[config.mk]
export PLATFORM = asap7
export DESIGN_NAME = instr_fetch
export DESIGN_NICKNAME = d
export VERILOG_FILES = /design/src/rtl/instr_fetch.sv
export SDC_FILE = /design/constraint.sdc
export NUM_CORES = 1
export LEC_CHECK = 0
export BUFFER_PORTS_ARGS = -buffer_cell BUFx2_ASAP7_75t_R
export CAP_MARGIN = 20
export CORE_MARGIN = 1
export CORE_UTILIZATION = 37
export CORNER = WC
export CTS_BUF_LIST = BUFx8_ASAP7_75t_R
export DETAILED_ROUTE_END_ITERATION = 16
export SLEW_MARGIN = 0
export SYNTH_ARGS = -nofsm -noshare
export SYNTH_HDL_FRONTEND = slang
export SYNTH_SLANG_ARGS = --single-unit
[constraint.sdc]
# times in ps, capacitances in fF
create_clock -name clk -period 570 [get_ports clk]
set_input_delay 114 -clock clk [delete_from_list [all_inputs] [get_ports clk]]
set_output_delay 114 -clock clk [all_outputs]
set_load 5 [all_outputs]
[src/rtl/instr_fetch.sv]
// Instruction fetch: walks a PC through program RAM and queues {instr, pc} for decode.
// Latency: RAM issue at N, capture at N+1, instr_valid at N+2 (start to first valid is 3 cycles).
// Backpressure: issues only while FIFO count + inflight < DEPTH; instr_ready low simply holds the head.

module fifo #(
    parameter int W     = 8,
    parameter int DEPTH = 4
) (
    input  logic                     clk,
    input  logic                     reset,
    input  logic                     flush,
    input  logic                     push_vld,
    input  logic [W-1:0]             push_dat,
    input  logic                     pop_rdy,
    output logic [W-1:0]             head_dat,
    output logic [$clog2(DEPTH):0]   count
);
    localparam int PW = $clog2(DEPTH);

    logic [W-1:0]  mem [DEPTH];
    logic [PW-1:0] wr_ptr;
    logic [PW-1:0] rd_ptr;

    // Storage and pointers; flush empties the queue and drops any same-cycle push or pop.
    always_ff @(posedge clk) begin
        if (reset) begin
            wr_ptr <= '0;
            rd_ptr <= '0;
            count  <= '0;
            for (int i = 0; i < DEPTH; i++) mem[i] <= '0;
        end else if (flush) begin
            wr_ptr <= '0;
            rd_ptr <= '0;
            count  <= '0;
        end else begin
            if (push_vld) begin
                mem[wr_ptr] <= push_dat;
                wr_ptr      <= wr_ptr + PW'(1);
            end
            if (pop_rdy) rd_ptr <= rd_ptr + PW'(1);
            count <= count + (PW+1)'(push_vld) - (PW+1)'(pop_rdy);
        end
    end

    assign head_dat = mem[rd_ptr];
endmodule

module instr_fetch #(
    parameter int           ADDR_W   = 11,
    parameter int           INSTR_W  = 64,
    parameter int           DEPTH    = 4,
    parameter logic [7:0]   STOP_OPC = 8'hFF
) (
    input  logic                clk,
    input  logic                reset,
    input  logic                start,
    input  logic [ADDR_W-1:0]   start_addr,
    input  logic                halt,
    input  logic                redirect_valid,
    input  logic [ADDR_W-1:0]   redirect_addr,
    output logic                pram_ena,
    output logic                pram_rea,
    output logic [ADDR_W-1:0]   pram_addr,
    input  logic [INSTR_W-1:0]  pram_data,
    output logic                instr_valid,
    input  logic                instr_ready,
    output logic [INSTR_W-1:0]  instr_data,
    output logic [ADDR_W-1:0]   instr_pc,
    output logic                busy,
    output logic                done
);
    localparam logic [1:0] IDLE  = 2'd0;
    localparam logic [1:0] RUN   = 2'd1;
    localparam logic [1:0] DRAIN = 2'd2;

    logic [1:0]              state;
    logic [ADDR_W-1:0]       pc;
    logic [ADDR_W-1:0]       issued_pc;
    logic                    inflight;
    logic                    kill;
    logic                    done_r;
    logic [$clog2(DEPTH):0]  count;
    logic [INSTR_W+ADDR_W-1:0] head_dat;

    logic active;
    logic flush_req;
    logic fifo_flush;
    logic capture_vld;
    logic stop_hit;
    logic issue;
    logic push_vld;
    logic pop_rdy;

    assign active      = (state != IDLE);
    assign flush_req   = active && (halt || redirect_valid);
    // A fresh start also clears the queue so nothing from an earlier program survives.
    assign fifo_flush  = flush_req || (state == IDLE && start && !halt);
    assign capture_vld = inflight && !kill;
    assign stop_hit    = capture_vld && (pram_data[INSTR_W-1 -: 8] == STOP_OPC);
    // Credit rule: the read in flight already owns a FIFO slot, so the queue can never overflow.
    assign issue       = (state == RUN) && ((int'(count) + int'(inflight)) < DEPTH);
    assign push_vld    = capture_vld && !fifo_flush;
    assign pop_rdy     = instr_valid && instr_ready && !fifo_flush;

    // Control state, PC and the one-deep read tracking (inflight / kill).
    always_ff @(posedge clk) begin
        if (reset) begin
            state     <= IDLE;
            pc        <= '0;
            issued_pc <= '0;
            inflight  <= 1'b0;
            kill      <= 1'b0;
            done_r    <= 1'b0;
        end else begin
            inflight <= issue;
            // A read that leaves in the same cycle as a stop, redirect or halt must not land.
            kill     <= issue && (stop_hit || halt || redirect_valid);
            done_r   <= 1'b0;
            if (issue) begin
                issued_pc <= pc;
                pc        <= pc + ADDR_W'(1);
            end
            if (active && halt) begin
                state <= IDLE;
            end else if (active && redirect_valid) begin
                state <= RUN;
                pc    <= redirect_addr;
            end else begin
                case (state)
                    IDLE: if (start && !halt) begin
                        state <= RUN;
                        pc    <= start_addr;
                    end
                    RUN: if (stop_hit) state <= DRAIN;
                    DRAIN: if (count == '0 && !inflight) begin
                        state  <= IDLE;
                        done_r <= 1'b1;
                    end
                    default: state <= IDLE;
                endcase
            end
        end
    end

    fifo #(
        .W     (INSTR_W + ADDR_W),
        .DEPTH (DEPTH)
    ) u_fifo (
        .clk      (clk),
        .reset    (reset),
        .flush    (fifo_flush),
        .push_vld (push_vld),
        .push_dat ({pram_data, issued_pc}),
        .pop_rdy  (pop_rdy),
        .head_dat (head_dat),
        .count    (count)
    );

    assign pram_ena    = issue;
    assign pram_rea    = issue;
    assign pram_addr   = issue ? pc : '0;
    assign instr_valid = (count != '0);
    assign instr_data  = head_dat[INSTR_W+ADDR_W-1:ADDR_W];
    assign instr_pc    = head_dat[ADDR_W-1:0];
    assign busy        = active;
    assign done        = done_r;
endmodule

# ---- Word level (Yosys, flattened, before mapping)
# Memory sizes are Yosys's and may differ from the RTL's. A register that Yosys moved wholly into a read port is not among the register bits.
# Cells that the tools add are included.
dict set report totals {
  register_bits 34
  mem_bits_rw 300
  elab_cells 84
  memories 1
}
# memory words word_bits read_ports rd_clocked_by_memory_dff wr line_no
set mem_list {}
lappend mem_list {u_fifo.mem 4 75 1 1 4 20} ;# logic [W-1:0] mem [DEPTH];
dict set report classes {
  add_sub_neg 6
  n_lt_le_gt_ge 1
  eq_ne 9
  n_mux 23
  bitwise_logic 1
  n_reduce_logical 33
}
# operator count
set ops {}
lappend ops {{$mux 75} 1}
lappend ops {{$reduce_or 75->1} 1}
lappend ops {{$mux 11} 6}
lappend ops {{$logic_and 1x1->1} 14}
lappend ops {{$mux 2} 6}
lappend ops {{$add 11x1->11 const B} 1}
lappend ops {{$mux 1} 9}
lappend ops {{$eq 8x8->1 const B} 1}
lappend ops {{$pmux 2 s3} 1}
lappend ops {{$reduce_and 3->1} 2}
lappend ops {{$add 2x1->2 const B} 2}
lappend ops {{$add 3x1->4} 1}
lappend ops {{$logic_not 1->1} 4}
lappend ops {{$logic_or 1x1->1} 4}
lappend ops {{$lt 4x3->1 const B} 1}
lappend ops {{$ne 2x2->1 const B} 2}
lappend ops {{$reduce_or 2->1} 2}
lappend ops {{$reduce_or 4->1} 1}
lappend ops {{$add 3x1->3} 1}
lappend ops {{$logic_not 3->1} 1}
lappend ops {{$ne 3x1->1 const B} 1}
lappend ops {{$ne 3x2->1 const B} 1}
lappend ops {{$ne 3x3->1 const B} 1}
lappend ops {{$reduce_bool 3->1} 1}
lappend ops {{8 further kinds} 8}

# ---- Longest topological paths before layout
# Gate-level depths: netlist of run 1.
dict set report depth {
  ltp_word 12
  ltp_mapped 9
  ltp_nobuf 8
}

# ---- Cells and area by module
# From an unflattened synthesis of run 1, not the netlist that was laid out.
dict set report hier_totals {
  cells_unflattened 2078
  hier_area_um2 256.914
}
# module n_inst cells_each area_per_inst_um2
set by_module_without_submodules {}
lappend by_module_without_submodules {fifo 1 1876 232.726}
lappend by_module_without_submodules {instr_fetch 1 202 24.188}

# ---- Worst setup path before layout of run 1
# OpenSTA, ideal clock, no wires.
dict set report synth_timing {
  path_kind {reg2out}
  startpoint {register u_fifo.count[1]}
  endpoint {output port pram_rea}
  t_arrival_ps 418.8
  required_time_ps 456.0
  path_slack_ps 37.2
  path_stages_with_launch 7
  cell_sequence {DFFHQNx1 NOR3x1 OR4x1 BUFx3 INVx1 BUFx3 BUFx2}
}
dict set report synth_between {
  elab_chain_cells 3
}
# item line_no
set synth_rtl {}
lappend synth_rtl {{from (decl)} 16} ;# output logic [$clog2(DEPTH):0] count
lappend synth_rtl {{from (signal assigned)} 41} ;# count <= count + (PW+1)'(push_vld) - (PW+1)'(pop_rdy);
lappend synth_rtl {{$add 3x1->4} 101} ;# assign issue = (state == RUN) && ((int'(count) + int'(inflight)) < DEPTH);
lappend synth_rtl {{$lt 4x3->1} 101}
lappend synth_rtl {{$logic_and 1x1->1} 101}
lappend synth_rtl {{to (decl)} 62} ;# output logic pram_rea,
# Every way passes these cells.

==> results of run 1 <==
per-layer routing:
metal / vias to the layer above / part of all wire / global-route usage
M7: - / 0 / 0
M6: 0 / 0 / 0
M5: 2 / 0.028 / 0.01941
M4: 141 / 0.091 / 0.02883
M3: 753 / 0.46 / 0.1598
M2: 8920 / 0.42 / 0.2027
M1: 6213 / - / -
worst min path at each step:
| stage | start | endpoint | slack (ps) | cells after the start |
|---|---|---|---|---|
| floorplan | u_fifo.mem[3][0] | u_fifo.mem[3][0] | 75 | 1 |
| global placement | u_fifo.mem[3][6] | u_fifo.mem[3][6] | 77 | 1 |
| detailed placement | u_fifo.mem[3][4] | u_fifo.mem[3][4] | 78 | 1 |
| CTS | pram_data[7] | u_fifo.mem[3][18] | 22 | 2 |
| global route | pram_data[7] | u_fifo.mem[3][18] | 18 | 2 |
| finish | pram_data[7] | u_fifo.mem[3][18] | 31 | 2 |
through the flow:
step	power (uW)	setup slack (ps)	cell area (sq um)
after detailed placement	740.2	57.19	238.7
after global routing	1225	-50.46	257.9
after floorplan	706.1	37.24	228.1
after global placement	739.9	63.32	238.7
final	1192	-32.64	257.9
after CTS	1190	-32.41	253.0
critical path: stages (launching register included):
cell	delay (ps)
DFFHQNx3	136
BUFx12f	49
BUFx12f	37
OA211x2	56
AO21x1	36
BUFx3	38
layout by cell type (no fill, tap or decap), types with 27 or more instances in the layout:
cell	instances
BUFx3	88
BUFx2	131
NOR2x1	98
OA211x2	79
OR3x1	43
BUFx6f	27
NAND2x1	84
INVx1	178
OA21x2	205
AO22x1	64
OAI21x1	163
BUFx8	56
DFFHQNx1	334
AO21x1	218
flip-flops by register name (all words and copies together) (netlist names), named ones only:
signal and flops:
issued_pc 11, pc 11, u_fifo.wr_ptr 2, u_fifo.mem 300
u_fifo.count 3, u_fifo.rd_ptr 2, kill 1, done 1
inflight 1, state 2
final cells by class:
cell class                      instances  share of cell area
Sequential cell                       336              0.3801
Clock inverter                         19            0.003675
Tap cell                              182             0.02058
Multi-Input combinational cell       1054              0.4246
Timing Repair Buffer                  273              0.1046
Inverter                              167             0.02900
Clock buffer                           55             0.03731
cells by family after synthesis:
| kind of cell | Yosys count |
|---|---|
| AO/OA/AOI/OAI | 762 |
| XOR/XNOR | 13 |
| adder cells (fa/ha/maj) | 1 |
| buffers and inverters | 333 |
| flip-flops | 336 |
| AND/OR/NAND/NOR | 278 |
repair_timing:
action / CTS / global route
setup endpoints to repair: 88 / 88
pin swaps: 1 / 8
gates resized for setup: 118 / 75
setup buffers: 7 / 23
hold endpoints to repair: 0 / 0
cloned: 0 / 10
power groups by stage:
stage          Clock (uW)  Sequential [uW]  Combinational, uW
6_report              457              583                151
5_1_grt               484              584                158
4_1_cts               463              583                145
3_5_place_dp            0              602                139
3_3_place_gp            0              602                138
2_1_floorplan           0              598                108
==> qor.csv, run 1 <==
stage,metric,value,unit
synth,post-synthesis xor/xnor area fraction,0.009139,
worst_setup_path,RR Startpoint,state[0],
final_layout,"Cell Count, Final, Fillers Out",2086,
floorplan,Die Y,26.83,um
drt,remaining antenna violation count after routing,0,
grt,first-pass GRT wire length,7.876,mm
final_layout,FILL cells,2879,
timing,period utilisation layout,1.057,
clocking,Clock transition at path regs,23,ps
worst_hold_path,Hold Path Class,in -> reg,
final_layout,end-of-flow core utilization,0.4235,
place,Port Buffers,182,
pwr,combinational power share,0.127,
worst_setup_path,crit end category,primary output,
worst_setup_path,"reg-to-reg slack, setup",67,ps
synth,"Avg Cell Area, Syn",0.1324,sq um
pwr,Pleak,3.983,uW
drt,Vias/cell,7.684,
drt,M2 Wirelength,2.196,mm
synth,main area contributors after synthesis,"DFFHQNx1 43%, OA21x2 9.2%, AO21x1 8.4%",
floorplan,core area,609.0,sq um
worst_setup_path,Worst EP required,456,ps
synth,complex-gate fraction of the synthesized area,0.3587,
synth,area share of and/or/nand/nor cells after synthesis,0.1092,
synth,Cells after Synth,1723,
synth,cell with the most instances after synthesis,DFFHQNx1,
timing,Final setup viols,75,
worst_setup_path,worst endpoint data arrival time,489,ps
grt,vias in the first global route,14650,
clocking,"Clk Latency, worst-skew pair",121,ps
timing,slew of the pin with the lowest slew margin,257.9,ps
grt,gr ovfl total,0,
worst_setup_path,Worst Path Max Fanout,22,
synth,largest family of logic cells by synthesized area,compound AO/OA/AOI/OAI gates,
synth,"Seq/Total Area, Yosys",0.4294,
place,RD Place Congestion,0.5469,
clocking,H-tree levels,2,
timing,Final Hold Fails,0,
timing,hold_ws,30.53,ps
timing,Period minus WS final,602.6,ps
drt,M4 routed WL,475,um
floorplan,die area,719.9,sq um
synth,"Async S/R FF share, synth",0,
synth,number of library cell types mapped by synthesis,35,
synth,YS warnings,1,
pwr,switching share of power,0.2432,
pwr,NetSw,289.8,uW
clocking,TritonCTS clock tree,built,
timing,Clock Skew,6.996,ps
drt,routed wl M3,2.381,mm
pwr,sequential share of power,0.489,
pwr,Clk network pwr share,0.384,
job,max_cap viols,0,
synth,Synth Flop Type,DFFHQNx1,
synth,Yosys top cell area share,0.4294,
floorplan,Die X,26.83,um
drt,drt total wl,5.199,mm
clocking,CTS root buf,BUFx8,
pwr,maximum VDD drop,0.001593,V
floorplan,row count,91,
timing,Slew headroom,0.1939,
timing,Setup TNS,-1878,ps
synth,Synth top cells by count,"336 x DFFHQNx1, 218 x AO21x1, 205 x OA21x2, 167 x INVx1, 163 x OAI21x1",
drt,DR pass1 iterations,4,
status,violated checks,setup timing,
timing,setup repair after global routing missed its margin,yes,
place,DP Cell Count,1974,
clocking,clk sink count,336,
clocking,CTS Buf Count,44,
drt,DRC violation total after the first TritonRoute iteration,416,
pwr,Pint,897.8,uW
worst_setup_path,worst r2r path cells,7,
place,DP HPWL,3.249,mm
pwr,Power per Cell Area,4620,nW/um^2
grt,largest net degree at the start of global routing,76,
timing,Max Slew Vio Count,0,
drt,Via Count,16030,
drt,DR DRC count,0,
final_layout,ratio of cells with drive above 1 in the final layout,0.3482,
floorplan,Initial Util,0.3746,
clocking,clk buf depth,3,
worst_setup_path,reg2reg end,u_fifo.mem[0][22],
final_layout,Final nets,1969,
synth,biggest area consumer among synthesized cells,DFFHQNx1,
final_layout,synth-to-layout area growth,13.04,%
clocking,CTS Hold Bufs,0,
final_layout,area taken by multi-input logic gates,109.5,sq um
status,status,finished with violations,
grt,Global Route Usage Sum,0.08396,
final_layout,Antenna Cells,0,
drt,Avg WL per Cell,2.492,um
final_layout,FF+latch area,98.04,sq um
worst_setup_path,worst setup path endpoint,instr_data[46],
worst_setup_path,Worst Setup Path Type,reg -> out,
timing,max frequency,1.659,GHz
synth,mapped cell area,228.1,sq um
synth,Mapped Nets,1816,
synth,Yosys reg bits,336,
synth,Adder-Cell Fraction of Synth Area,0.0008947,
worst_setup_path,Worst setup SP type,flop,
floorplan,I/O pins,183,
timing,post-route setup slack,-32.64,ps
No activity file was read; power rests on OpenSTA's default activity.
==> inputs of run 2 (changes only) <==
clock period = 600 ps   (was 570 ps; I/O delays follow)
==> run 2 against run 1 <==
  * The flow still finishes with violations (setup timing)
  * Clock power fell by 4.4%
  * Design area down 2.1%
  * Sequential share of layout area up 0.82 points
  * Global-route usage up 0.060 points
  * Combinational power decreased by 9%
  * First-iteration DRC count shrank 25%
  * Flip-flop and latch count did not move
==> qor.csv, run 2 (synthesis results as in run 1) <==
stage,metric,value,unit,change
status,status,finished with violations,,
status,violated checks,setup timing,,
clocking,"Clk Latency, worst-skew pair",122,ps,about the same
final_layout,Final nets,1941,,-1.4%
final_layout,fin area,252.4,sq um,-2.1%
grt,first-pass GRT wire length,7.921,mm,+0.57%
place,DP HPWL,3.269,mm,+0.60%
pwr,maximum VDD drop,0.001352,V,-15%
final_layout,synth-to-layout area growth,10.65,%,
worst_setup_path,critical-path cell list,BUFx12f > BUFx16f > OA211x2 > AO21x1 > BUFx3,,
grt,gr ovfl total,0,,unchanged
worst_setup_path,crit end category,primary output,,
pwr,total power,1127,uW,-5.4%
final_layout,ratio of cells with drive above 1 in the final layout,0.3324,,-0.01577
worst_setup_path,"Largest delay share family, worst path",buffers and inverters,,
worst_setup_path,Worst Path Max Fanout,47,,+110%
clocking,H-tree levels,2,,unchanged
final_layout,end-of-flow core utilization,0.4145,,-0.008954
floorplan,I/O pins,183,,unchanged
timing,slew of the pin with the lowest slew margin,286.6,ps,+28.68 ps
final_layout,Largest Register,u_fifo.mem,,
grt,vias in the first global route,14510,,-0.96%
pwr,Pleak,3.786,uW,-4.9%
drt,DR DRC count,0,,unchanged
drt,remaining antenna violation count after routing,0,,unchanged
timing,Final Hold Fails,0,,unchanged
timing,period utilisation layout,1.017,,
place,Setup WS pre-CTS,78.40,ps,+21.21 ps
worst_hold_path,Hold Path Class,in -> reg,,
drt,drt total wl,5.157,mm,-0.81%
job,max_cap viols,0,,unchanged
worst_setup_path,slowest CP cell,DFFHQNx3,,
floorplan,Die Y,26.83,um,unchanged
clocking,clk buf depth,3,,unchanged
grt,largest net degree at the start of global routing,76,,unchanged
timing,Slew headroom,0.1043,,-0.08962
timing,setup repair after global routing missed its margin,yes,,
clocking,Clock transition at path regs,23,ps,about the same
clocking,clk sink count,336,,unchanged
timing,Clock Skew,7.412,ps,+0.4162 ps
worst_setup_path,Worst setup SP type,flop,,
floorplan,Die X,26.83,um,unchanged
clocking,CTS Hold Bufs,0,,unchanged
timing,max frequency,1.639,GHz,
final_layout,Largest regs,"u_fifo.mem (300), issued_pc (11), pc (11)",,
worst_setup_path,Worst EP required,480,ps,+24 ps
final_layout,"most common cell after layout, fill and taps aside",DFFHQNx1,,
timing,Period minus WS final,610.3,ps,
place,dpl cell area,238.3,sq um,-0.19%
clocking,CTS root buf,BUFx8,,
floorplan,row count,91,,unchanged
clocking,TritonCTS clock tree,built,,
floorplan,die area,719.9,sq um,unchanged
floorplan,Initial Util,0.3746,,unchanged
worst_setup_path,WP buf/inv,3,,unchanged
drt,Via Count,15950,,-0.52%
drt,DR pass1 iterations,4,,unchanged
drt,Avg WL per Cell,2.497,um,+0.20%
grt,Global Route Usage Sum,0.08456,,+0.0006009
timing,Final setup viols,20,,-73%
place,RD Place Congestion,0.5493,,+0.44%
timing,Setup TNS,-90.42,ps,+1788 ps
floorplan,core area,609.0,sq um,unchanged
worst_setup_path,Crit path largest cell delay,122,ps,-14 ps
worst_setup_path,worst endpoint data arrival time,490,ps,+2 ps
pwr,Power per Cell Area,4465,nW/um^2,-3.4%
worst_setup_path,Worst Setup Path Type,reg -> out,,
timing,Max Slew Vio Count,0,,unchanged
final_layout,Antenna Cells,0,,unchanged
final_layout,number of flip-flops under the largest register name,300,,unchanged
drt,Vias/cell,7.722,,+0.49%
final_layout,"commonest non-fill, non-tap cells in the layout","334 x DFFHQNx1, 218 x AO21x1, 205 x OA21x2",,
place,Port Buffers,182,,unchanged
clocking,CTS Buf Count,44,,unchanged
drt,DRC violation total after the first TritonRoute iteration,311,,-25%
timing,post-route setup slack,-10.27,ps,+22.37 ps
==> run 2: through the flow <==
| step | instances | hold slack [ps] |
|---|---|---|
| floorplan | 1723 | 74.65 |
| global placement | 1973 | 77.21 |
| detailed placement | 1973 | 78.12 |
| CTS | 2063 | 27.45 |
| global route | 2065 | 24.62 |
| finish | 2065 | 35.44 |
==> run 2: worst paths after layout <==
| kind | start | end | slack [ps] | cells past startpoint |
|---|---|---|---|---|
| worst max-delay path | flop | instr_data[55] | -10 | 5 |
| worst min-delay path | pram_data[8] | u_fifo.mem[3][19] | 35 | 2 |
| worst max register to register | state[0] | u_fifo.mem[0][24] | 77 | 7 |
| worst min register to register | u_fifo.mem[3][1] | u_fifo.mem[3][1] | 78 | 1 |
==> run 2: what timing repair did <==
item | 4_1_cts | 5_1_grt
gates cloned | 1 | 0
setup buffers | 8 | 2
endpoints found under the setup margin | 88 | 86
gates resized for setup | 82 | 25
pin swaps | 15 | 11
==> run 2: worst reg2reg max path, stage delays in order, from the launching register on <==
cell      delay, ps
DFFHQNx1         80
BUFx2            49
NAND2x2          46
OR3x2            56
AND5x1           71
BUFx2           104
AO21x1           62
OA21x2           32
==> run 2: where the power goes <==
group	internal, uW	total (uW)	switching, uW	leakage (uW)
sequential	544	553	8.27	0.852
clock	245	437	192	0.192
combinational	56.5	137	77.6	2.74
==> run 2: final cells by class <==
class,instances,area (sq um)
clock buffers,54,9.448
well taps,182,5.307
repair inverters,1,0.08748
multi-input cells,1054,109.0
clock inverters,27,1.341
flip-flops and latches,336,98.04
inverters,167,7.450
repair buffers,244,21.72
fillers,2930,356.6
==> run 2: metal layers <==
metal	wire length, um	vias to the layer above	track usage
M1	-	6163	-
M2	2143	8848	0.2028
M3	2371	779	0.1623
M4	481	156	0.02835
M5	160	0	0.01991
M6	0	0	0
M7	0	-	0
==> inputs of run 3 (changes only) <==
CORE_MARGIN = 1.5   (was 1)
==> run 3 against run 2 <==
  * Critical path depth did not move
  * Combinational power barely moved
  * Power barely moved
  * Clock skew rose by 0.15 ps
  * Largest power group unchanged
  * Worst setup slack improved by 4.6 ps
  * First-iteration DRC count rose by 8.0%
  * Die area rose by 7.6%
  * The flow still finishes with violations (setup timing)
==> qor.csv, run 3 (synthesis results as in run 1) <==
stage,metric,value,unit,change
clocking,"Clk Latency, worst-skew pair",121,ps,about the same
status,violated checks,setup timing,,
timing,Final Hold Fails,0,,unchanged
clocking,clk sink count,336,,unchanged
grt,Global Route Usage Sum,0.08067,,-0.003885
timing,Final setup viols,17,,-15%
floorplan,Die Y,27.83,um,+3.7%
pwr,Pint,843.0,uW,-0.32%
final_layout,Antenna Cells,0,,unchanged
final_layout,end-of-flow core utilization,0.4174,,+0.002873
timing,Period minus WS final,605.7,ps,-4.608 ps
drt,DRC violation total after the first TritonRoute iteration,336,,+8.0%
floorplan,row count,91,,unchanged
clocking,TritonCTS clock tree,built,,
clocking,CTS root buf,BUFx8,,
worst_setup_path,reg2reg end,u_fifo.mem[0][57],,
final_layout,synth-to-layout area growth,11.41,%,
timing,Max Slew Vio Count,0,,unchanged
grt,vias in the first global route,14420,,-0.63%
worst_setup_path,RR Startpoint,state[0],,
timing,period utilisation layout,1.009,,-0.007680
final_layout,Largest regs,"u_fifo.mem (300), issued_pc (11), pc (11)",,
worst_setup_path,"reg-to-reg slack, setup",85,ps,+8 ps
place,dpl cell area,238.1,sq um,about the same
final_layout,"commonest non-fill, non-tap cells in the layout","334 x DFFHQNx1, 217 x AO21x1, 205 x OA21x2",,
floorplan,Die X,27.83,um,+3.7%
final_layout,FF+latch area,98.04,sq um,unchanged
status,status,finished with violations,,
grt,largest net degree at the start of global routing,76,,unchanged
pwr,Power per Cell Area,4431,nW/um^2,-0.76%
final_layout,ratio of cells with drive above 1 in the final layout,0.3340,,+0.001594
pwr,switching share of power,0.2481,,+0.001788
final_layout,area taken by multi-input logic gates,109.2,sq um,+0.12%
timing,slew of the pin with the lowest slew margin,260.3,ps,-26.35 ps
place,DP HPWL,3.332,mm,+1.9%
pwr,Clk network pwr share,0.386,,-0.002
timing,Clock Skew,7.567,ps,+0.1549 ps
final_layout,FILL cells,2930,,unchanged
place,RD Place Congestion,0.5462,,-0.56%
clocking,CTS Buf Count,44,,unchanged
pwr,total power,1126,uW,about the same
pwr,sequential share of power,0.491,,about the same
floorplan,I/O pins,183,,unchanged
pwr,maximum VDD drop,0.001252,V,-7.4%
worst_setup_path,Worst EP required,480,ps,about the same
worst_setup_path,worst setup path endpoint,instr_data[28],,
final_layout,Largest Register,u_fifo.mem,,
timing,Slew headroom,0.1866,,+0.08233
final_layout,"most common cell after layout, fill and taps aside",DFFHQNx1,,
worst_setup_path,crit end category,primary output,,
timing,post-route setup slack,-5.658,ps,+4.608 ps
clocking,H-tree levels,2,,unchanged
drt,remaining antenna violation count after routing,0,,unchanged
worst_hold_path,Hold Path Class,in -> reg,,
final_layout,number of flip-flops under the largest register name,300,,unchanged
job,max_cap viols,0,,unchanged
clocking,Clock transition at path regs,22,ps,about the same
drt,Avg WL per Cell,2.578,um,+3.2%
drt,Vias/cell,7.790,,+0.89%
drt,Via Count,16060,,+0.74%
drt,DR pass1 iterations,4,,unchanged
grt,first-pass GRT wire length,8.002,mm,+1.0%
pwr,Pleak,3.867,uW,+2.1%
floorplan,core area,609.0,sq um,unchanged
pwr,combinational power share,0.123,,+0.002
floorplan,die area,774.6,sq um,+7.6%
final_layout,fin area,254.2,sq um,+0.69%
drt,drt total wl,5.315,mm,+3.1%
timing,setup repair after global routing missed its margin,yes,,
timing,Setup TNS,-40.84,ps,+49.58 ps
pwr,NetSw,279.4,uW,+0.66%
worst_setup_path,Worst Path Max Fanout,36,,-23%
worst_setup_path,worst r2r path cells,7,,unchanged
worst_setup_path,Worst Setup Path Type,reg -> out,,
place,Port Buffers,182,,unchanged
clocking,CTS Hold Bufs,0,,unchanged
drt,DR DRC count,0,,unchanged
floorplan,Initial Util,0.3746,,unchanged
worst_setup_path,worst endpoint data arrival time,486,ps,-5 ps
grt,gr ovfl total,0,,unchanged
worst_setup_path,Worst setup SP type,flop,,
final_layout,Final nets,1939,,-0.10%
clocking,clk buf depth,3,,unchanged
timing,max frequency,1.651,GHz,+0.76%
## run 3: changes by cell type in the layout (fill, tap and decap cells not counted), moves of 2 or more
cell / delta
BUFx3: +9
INVx2: +2
INVx1: -2
BUFx2: -23
BUFx5: -2
NAND2x2: +2
BUFx12f: +5
BUFx6f: +7
NAND2x1: -2
INVx3: -2
## run 3: worst min-delay path by stage
stage / start / end / slack (ps) / cells past startpoint
finish: pram_data[29] / u_fifo.mem[3][40] / 35 / 2
global placement: u_fifo.mem[3][4] / u_fifo.mem[3][4] / 77 / 1
CTS: pram_data[29] / u_fifo.mem[3][40] / 28 / 2
detailed placement: u_fifo.mem[3][2] / u_fifo.mem[3][2] / 78 / 1
floorplan: u_fifo.mem[3][0] / u_fifo.mem[3][0] / 75 / 1
global route: pram_data[30] / u_fifo.mem[3][41] / 24 / 2
## run 3: power by group through the flow
stage               clock network, uW  registers [uW]  logic, uW
floorplan                           0             568        103
global placement                    0             571        131
detailed placement                  0             571        132
CTS                               441             553        137
global route                      461             553        145
finish                            435             553        138
## run 3: critical path, stage by stage, from the launching register on
cell      delay, ps
DFFHQNx3        132
BUFx12f          46
BUFx12f          40
OA211x2          54
AO21x1           41
BUFx3            41
## run 3: timing repair
action                     CTS  global route
setup endpoints to repair   87            86
pin swaps                   24            10
gates cloned                 1             3
setup buffers               10             1
resized for setup          109            37
## run 3: area by class of cell
type / instances / share of cell area
Multi-Input combinational cell: 1054 / 0.4295
Sequential cell: 336 / 0.3857
Timing Repair Buffer: 242 / 0.09218
Clock buffer: 53 / 0.03648
Inverter: 167 / 0.02931
Tap cell: 182 / 0.02088
Clock inverter: 27 / 0.005621
Timing Repair inverter: 1 / 0.0003442
## run 3: layer usage
metal  wire length [um]  vias to the layer above  share of wire  global-route usage
M4                  536                      163           0.10             0.02664
M2                 2171                     8854           0.41              0.1950
M3                 2435                      889           0.46              0.1549
M5                  172                        0          0.032             0.01814
M7                    0                        -              0                   0
M1                    -                     6158              -                   -
M6                    0                        0              0                   0
## run 3: per-stage QoR
step	cells	hold WS [ps]	worst slack, ps
5_1_grt	2062	23.59	-25.67
3_3_place_gp	1967	77.03	69.37
6_report	2062	34.83	-5.658
3_5_place_dp	1967	77.62	64.66
2_1_floorplan	1723	74.65	61.24
4_1_cts	2058	27.90	-12.37
